--- src/rtl/serial_add_ctrl.sv ---
// rtl/serial_add_ctrl.sv - bit-serial adder sequencer driving an external 1-bit full-adder cell
// Feeds one LSB-first bit pair per clock and assembles the WIDTH-bit sum and final carry.
module serial_add_ctrl #(
  parameter int WIDTH = 8
) (
  input  logic             clk,
  input  logic             rst,
  input  logic             start,
  input  logic [WIDTH-1:0] a,
  input  logic [WIDTH-1:0] b,
  input  logic             cin,
  output logic             fa_a,
  output logic             fa_b,
  output logic             fa_cin,
  input  logic             fa_sum,
  input  logic             fa_co,
  output logic             busy,
  output logic             done,
  output logic [WIDTH-1:0] sum,
  output logic             cout
);

  localparam int CW = (WIDTH > 1) ? $clog2(WIDTH) : 1;
  localparam logic [CW-1:0] LAST = CW'(WIDTH - 1);

  typedef enum logic [1:0] {
    IDLE = 2'd0,
    RUN  = 2'd1,
    DONE = 2'd2
  } state_t;

  state_t           state;
  logic [WIDTH-1:0] sa;
  logic [WIDTH-1:0] sb;
  logic             carry;
  logic [CW-1:0]    cnt;

  // busy is a flop that is high exactly in RUN, so the cell only ever sees flop outputs
  assign fa_a   = busy & sa[0];
  assign fa_b   = busy & sb[0];
  assign fa_cin = busy & carry;

  always_ff @(posedge clk or posedge rst) begin
    if (rst) begin
      state <= IDLE;
      sa    <= '0;
      sb    <= '0;
      carry <= 1'b0;
      cnt   <= '0;
      sum   <= '0;
      cout  <= 1'b0;
      busy  <= 1'b0;
      done  <= 1'b0;
    end else begin
      case (state)
        IDLE, DONE: begin
          done <= 1'b0;
          if (start) begin
            state <= RUN;
            busy  <= 1'b1;
            sa    <= a;
            sb    <= b;
            carry <= cin;
            cnt   <= '0;
          end else begin
            state <= IDLE;
          end
        end
        RUN: begin
          sa    <= sa >> 1;
          sb    <= sb >> 1;
          sum   <= {fa_sum, sum[WIDTH-1:1]};
          carry <= fa_co;
          if (cnt == LAST) begin
            cout  <= fa_co;
            state <= DONE;
            busy  <= 1'b0;
            done  <= 1'b1;
          end else begin
            cnt <= cnt + 1'b1;
          end
        end
        default: begin
          state <= IDLE;
          busy  <= 1'b0;
          done  <= 1'b0;
        end
      endcase
    end
  end

endmodule

--- config.mk ---
export PLATFORM = asap7
export DESIGN_NAME = serial_add_ctrl
export DESIGN_NICKNAME = d
export VERILOG_FILES = /design/src/rtl/serial_add_ctrl.sv
export SDC_FILE = /design/constraint.sdc
export NUM_CORES = 1
export LEC_CHECK = 0
export ABC_CLOCK_PERIOD_IN_PS = 565
export BUFFER_PORTS_ARGS = -buffer_cell BUFx2_ASAP7_75t_R
export CAP_MARGIN = 25
export CORE_AREA = 2.5 2.5 7.7 10.4
export CORNER = WC
export CTS_BUF_LIST = BUFx4_ASAP7_75t_R
export DETAILED_ROUTE_END_ITERATION = 16
export DIE_AREA = 0 0 10.2 12.9
export PLACE_DENSITY = 0.84
export SYNTH_ARGS = -nofsm -noshare
export SYNTH_HDL_FRONTEND = slang
export SYNTH_SLANG_ARGS = --single-unit
--- constraint.sdc ---
# times in ps, capacitances in fF
create_clock -name clk -period 565 [get_ports clk]
set_input_delay 28.25 -clock clk [delete_from_list [all_inputs] [get_ports clk]]
set_output_delay 28.25 -clock clk [all_outputs]
set_load 0.5 [all_outputs]
==> results of run 1 <==
-- sequential cells by signal (all words and copies together), names as in the netlist --
signal,cells
carry,1
done,1
cnt,3
sa,8
busy,1
state,1
sum,8
sb,8
cout,1
-- cell type report --
type,count,area [um^2],area share [%]
flip-flops and latches,32,12.13,43.29
well taps,56,1.633,5.827
clock buffers,6,0.6124,2.185
clock inverters,1,0.05832,0.2081
repair buffers,40,2.916,10.41
multi-input cells,72,7.844,27.99
tie cells,32,1.400,4.995
inverters,32,1.429,5.099
-- cells in the mapped netlist, drive strengths merged --
library cell / instances / share of area [%]
OR5: 1 / 0.52
NAND2: 1 / 0.39
OA21: 10 / 4.5
DFFASRHQN: 32 / 54
AO221: 15 / 10
OAI22: 1 / 0.65
NOR2: 4 / 1.5
AOI21: 3 / 1.5
TIEHI: 1 / 0.19
INV: 32 / 6.3
AND2: 2 / 1.0
BUF: 13 / 5.1
AND3: 15 / 5.8
OR2: 2 / 0.77
AND5: 1 / 0.52
OR4: 2 / 0.90
AO32: 3 / 1.5
OR3: 9 / 3.5
AO21: 3 / 1.2
-- power breakdown --
part | switching (mW) | leakage [nW] | internal, mW | total (mW)
sequential | 0.0136 | 77.3 | 0.0863 | 0.100
clock | 0.0166 | 10.6 | 0.0153 | 0.0319
combinational | 0.0540 | 141 | 0.0572 | 0.111
-- metrics by stage --
| step | instance area (um^2) | utilization (%) |
|---|---|---|
| 6_report | 28.02 | 72.26 |
| 5_1_grt | 28.02 | 72.26 |
| 2_1_floorplan | 23.94 | - |
| 3_5_place_dp | 27.13 | 69.96 |
| 4_1_cts | 28.02 | 72.26 |
| 3_3_place_gp | 27.13 | 69.96 |
-- layer usage --
metal,GRT usage (%),up-vias
M1,-,606
M6,0,0
M7,0,-
M3,9.443,125
M5,2.415,2
M4,2.227,32
M2,8.828,875
-- path summary, 6_finish.rpt --
| kind | start | endpoint | slack (ps) | cells past startpoint |
|---|---|---|---|---|
| max | done | done | 189 | 2 |
| min | rst | sum[3] | -0.5 | 2 |
| max reg2reg | state[0] | sb[5] | 212 | 3 |
| min reg2reg | cnt[2] | cnt[2] | 99 | 1 |
| max in group asynchronous | rst | sb[7] | 518 | 2 |
| min in group clk | a[2] | sa[2] | 3 | 3 |
-- logic make-up (layout without fill, tap and decap cells) --
group,Yosys count,after routing,share of synthesized area [%]
and+or+nand+nor,37,37,14.98
other,1,32,0.1937
AOI/OAI and AO/OA,35,35,19.75
DFF,32,32,53.71
buffers and inverters,45,79,11.36
==> qor.yml, run 1 <==
required_ps: 537
area_growth_pct: 24.08
fmax_mhz: 2660
wl_m3_um: 249
fillers: 203
hold_viol: 3
holdBufCountCts: 3
drt_iter0_drc: 101
min_period_ps: 375.9
p_per_area_mw_per_mm2: 8675
wl_per_cell_um: 1.815
status: "finished with violations"
max_slew_margin_pct: 35.24
num_rows: 28
clock_path_buffers: 2
skew_ps: 4.552
io_pins: 36
die_w_um: 10.20
clock_latency_ps: 77
hold_slack_ps: -0.4736
dp_cells: 261
port_buffers: 35
grt_pass1_wl_um: 776
grt_use_total_pct: 4.687
cts_sinks: 32
clk_pin_slew_ps: 30
syn_inst: 150
cpPeakStageDelay_ps: 132
cp-start-kind: "flop"
rsz0062_at_grt: "no"
dp_hpwl_um: 379.8
fin_crit_sh_pct: 66.54
layout_setup_ws_ps: 189.1
ant_nets: 0
critPathTopFamily: "buffers and inverters"
route.detailed.drc: 0
setup_viol: 0
violations: "hold timing"
critPathArrivalTime_ps: 348
root_buffer: "BUFx4"
place_congestion: 0.4885
slew_viol_final: 0
wl_m2_um: 149
numCtsBuffers: 5
crit_buf_inv: 2
dieArea_um2: 131.6
drive_gt1_share_pct: 33.95
insertedDiodeCount: 0
tightest_slew_ps: 207.2
htreeDepth: 2
overflow: 0
drtPass1Iterations: 3
m4_length_um: 58
cts_tree: "done"
ys_warn_count: 1
synthesis.area_um2: 22.58
crit_slowest_cell: "DFFASRHQNx1"
power.total_mw: 0.2431
cp-end-kind: "output pin"
routed_wl_um: 492
initial_core_util_pct: 58.23
fin_cells: 271
pre_cts_ws_ps: 214.3
ctsResizeCount: 0
synth_area_per_cell_um2: 0.1506
layout_common_cells: "40 x BUFx2, 32 x DFFASRHQNx1, 32 x TIEHIx1, 30 x INVx1, 15 x AND3x1"
grt_pass1_vias: 1573
grt_max_degree: 33
ir_worst_vdd_mv: 3.324
synth.distinct_cells: 25
synth-seq-area-share_pct: 53.71
ys_ff_latch: 32
fin_tns_setup_ps: 0
maxCapViolCount: 0
worstPathMaxFanout: 12
postCtsSetupRepairBufs: 0
hp-class: "in -> async"
crit_chain: "INVx1 > BUFx2"
fp.dieH_um: 12.90
critical_path_class: "reg -> out"
nets: 237
num_vias: 1640
leakage_nw: 228.5
final_common_cell: "BUFx2"
core_um2: 38.78
post_drt_via_cell_ratio: 6.052
(Power assumes the default switching activity.)
==> inputs of run 2 (changes only) <==
==> config.mk (replaced) <==
export PLATFORM = asap7
export DESIGN_NAME = serial_add_ctrl
export DESIGN_NICKNAME = d
export VERILOG_FILES = /design/src/rtl/serial_add_ctrl.sv
export SDC_FILE = /design/constraint.sdc
export NUM_CORES = 1
export LEC_CHECK = 0
export ABC_CLOCK_PERIOD_IN_PS = 330
export BUFFER_PORTS_ARGS = -buffer_cell BUFx2_ASAP7_75t_R
export CAP_MARGIN = 25
export CORE_AREA = 2.5 2.5 8.1 11
export CORNER = WC
export CTS_BUF_LIST = BUFx4_ASAP7_75t_R
export DETAILED_ROUTE_END_ITERATION = 16
export DIE_AREA = 0 0 10.6 13.5
export PLACE_DENSITY = 0.78
export SYNTH_ARGS = -nofsm -noshare
export SYNTH_HDL_FRONTEND = slang
export SYNTH_SLANG_ARGS = --single-unit
==> constraint.sdc (replaced) <==
# times in ps, capacitances in fF
create_clock -name clk -period 330 [get_ports clk]
set_input_delay 16.5 -clock clk [delete_from_list [all_inputs] [get_ports clk]]
set_output_delay 16.5 -clock clk [all_outputs]
set_load 0.5 [all_outputs]
==> qor.yml, run 2 (synthesized netlist as in run 1, its figures left out) <==
status: "completed"  # was finished with violations
insertedDiodeCount: 0  # unchanged
hold_path_depth: 3
hp-start: "fa_sum"
layout_common_cells: "61 x BUFx2, 32 x DFFASRHQNx1, 32 x TIEHIx1, 29 x INVx1, 15 x AND3x1"  # was 40 x BUFx2, 32 x DFFASRHQNx1, 32 x TIEHIx1, 30 x INVx1, 15 x AND3x1
initial_core_util_pct: 50.13  # was 58.23%
worstPathMaxFanout: 8  # was 12
routed_wl_um: 483  # was 492 um
ant_nets: 0  # unchanged
cts_tree: "done"  # unchanged
final_common_cell: "BUFx2"  # unchanged
place_congestion: 0.4781  # was 0.4885
cp-end-kind: "flop"  # was output pin
drtPass1Iterations: 4  # was 3
skew_ps: 4.113  # was 4.552 ps
power.total_mw: 0.4275  # was 0.2431 mW
fin_crit_sh_pct: 96.49
hp-class: "in -> reg"  # was in -> async
grt_use_total_pct: 4.251  # was 4.687%
hold_viol: 0  # was 3
dieArea_um2: 143.1  # was 131.6 um^2
pre_cts_ws_ps: 3.114  # was 214.3 ps
leakage_nw: 256.5  # was 228.5 nW
cts_sinks: 32  # unchanged
root_buffer: "BUFx4"  # unchanged
nets: 260  # was 237
route.detailed.drc: 0  # unchanged
cpPeakStageDelay_ps: 117  # was 132 ps
regToRegStartpoint: "state[0]"  # unchanged
seq_area_um2: 12.13  # unchanged
required_ps: 379  # was 537 ps
cp-start-kind: "flop"  # unchanged
hold_slack_ps: 4.891  # was -0.4736 ps
core_um2: 45.05  # was 38.78 um^2
min_period_ps: 318.4
tightest_slew_ps: 207.6  # was 207.2 ps
maxCapViolCount: 0  # unchanged
num_vias: 1707  # was 1640
layout_setup_ws_ps: 11.57  # was 189.1 ps
rr_endpoint: "carry"  # was sb[5]
multi_input_area_um2: 7.902  # was 7.844 um^2
clock_path_buffers: 2  # unchanged
drive_gt1_share_pct: 41.00  # was 33.95%
crit_buf_inv: 2  # unchanged
dp_hpwl_um: 351.7  # was 379.8 um
setup_viol: 0  # unchanged
holdPathEnd: "sum[7]"
p_per_area_mw_per_mm2: 14230  # was 8675 mW/mm^2
crit_chain: "BUFx2 > AOI21x1 > AO221x1 > OA21x2 > BUFx2"  # was INVx1 > BUFx2
drt_iter0_drc: 83  # was 101
die_w_um: 10.60  # was 10.20 um
wl_per_cell_um: 1.615  # was 1.815 um
crit_slowest_cell: "DFFASRHQNx1"  # unchanged
grt_max_degree: 33  # unchanged
slew_viol_final: 0  # unchanged
io_pins: 36  # unchanged
crit_top_cell: "BUFx2"
utilization_pct: 66.70  # was 72.26%
fmax_mhz: 3140
port_buffers: 35  # unchanged
fillers: 238  # was 203
overflow: 0  # unchanged
max_slew_margin_pct: 35.12  # was 35.24%
num_rows: 30  # was 28
critical_path_class: "reg -> reg"  # was reg -> out
clock_latency_ps: 77  # about the same
crit_start: "state[0]"  # was done
post_drt_via_cell_ratio: 5.709  # was 6.052
fp.dieH_um: 13.50  # was 12.90 um
fin_tns_setup_ps: 0  # unchanged
top_regs: "sa: 8 flops, sb: 8 flops, sum: 8 flops"  # unchanged
htreeDepth: 2  # unchanged
rrSetupSlack_ps: 12  # was 212 ps
grt_pass1_wl_um: 783  # was 776 um
rsz0062_at_grt: "no"  # unchanged
grt_pass1_vias: 1604  # was 1573
area_growth_pct: 33.06  # was 24.08%
critPathArrivalTime_ps: 367  # was 348 ps
r2r_cells: 5  # was 3
critPathTopFamily: "flip-flops"  # was buffers and inverters
clk_pin_slew_ps: 29  # was 30 ps
ir_worst_vdd_mv: 6.796  # was 3.324 mV
numCtsBuffers: 5  # unchanged
==> run 2: what timing repair did <==
action / in CTS / in global routing
gates resized for setup: 2 / 2
hold endpoints to repair: 51 / 0
endpoints found under the setup margin: 2 / 12
hold buffers: 23 / 0
setup buffers: 0 / 0
==> run 2: area by class of cell <==
class	instances	share of cell area, %
tie	32	4.658
sequential	32	40.37
timing repair buffer	63	15.48
clock buffer	7	2.377
tap	60	5.822
inverter	32	4.803
clock inverter	1	0.1941
multi-input combinational	72	26.30
==> run 2: tightest hold or removal path, stage by stage <==
cell    delay (ps)
BUFx2           23
OR3x1           42
OA21x2          26
==> run 2: through the flow <==
stage / std cells / area (um^2)
floorplan: 181 / 23.94
global placement: 268 / 27.48
detailed placement: 268 / 27.48
CTS: 299 / 30.01
global route: 299 / 30.05
finish: 299 / 30.05
==> run 2: layer usage <==
layer  wire length (um)  up-vias  GRT usage (%)
M7                    0        -              0
M2                  152      916          8.225
M6                    0        0              0
M4                   44       31          1.864
M1                    -      653              -
M5                   37        0          2.333
M3                  248      107          8.388
==> run 2: worst max path at each step <==
stage	endpoint	slack, ps	cells after the start
after global routing	sb[6]	0.3	4
after global placement	sb[1]	9	3
after detailed placement	sa[1]	3	3
after floorplan	cnt[0]	13	4
after CTS	sb[3]	10	4
final	carry	12	5
==> run 2: power breakdown <==
| part | total, mW | switching (mW) | internal, mW |
|---|---|---|---|
| registers | 0.171 | 0.0227 | 0.148 |
| clock network | 0.0590 | 0.0287 | 0.0303 |
| logic | 0.198 | 0.0920 | 0.106 |
| total | 0.427 | 0.143 | 0.284 |
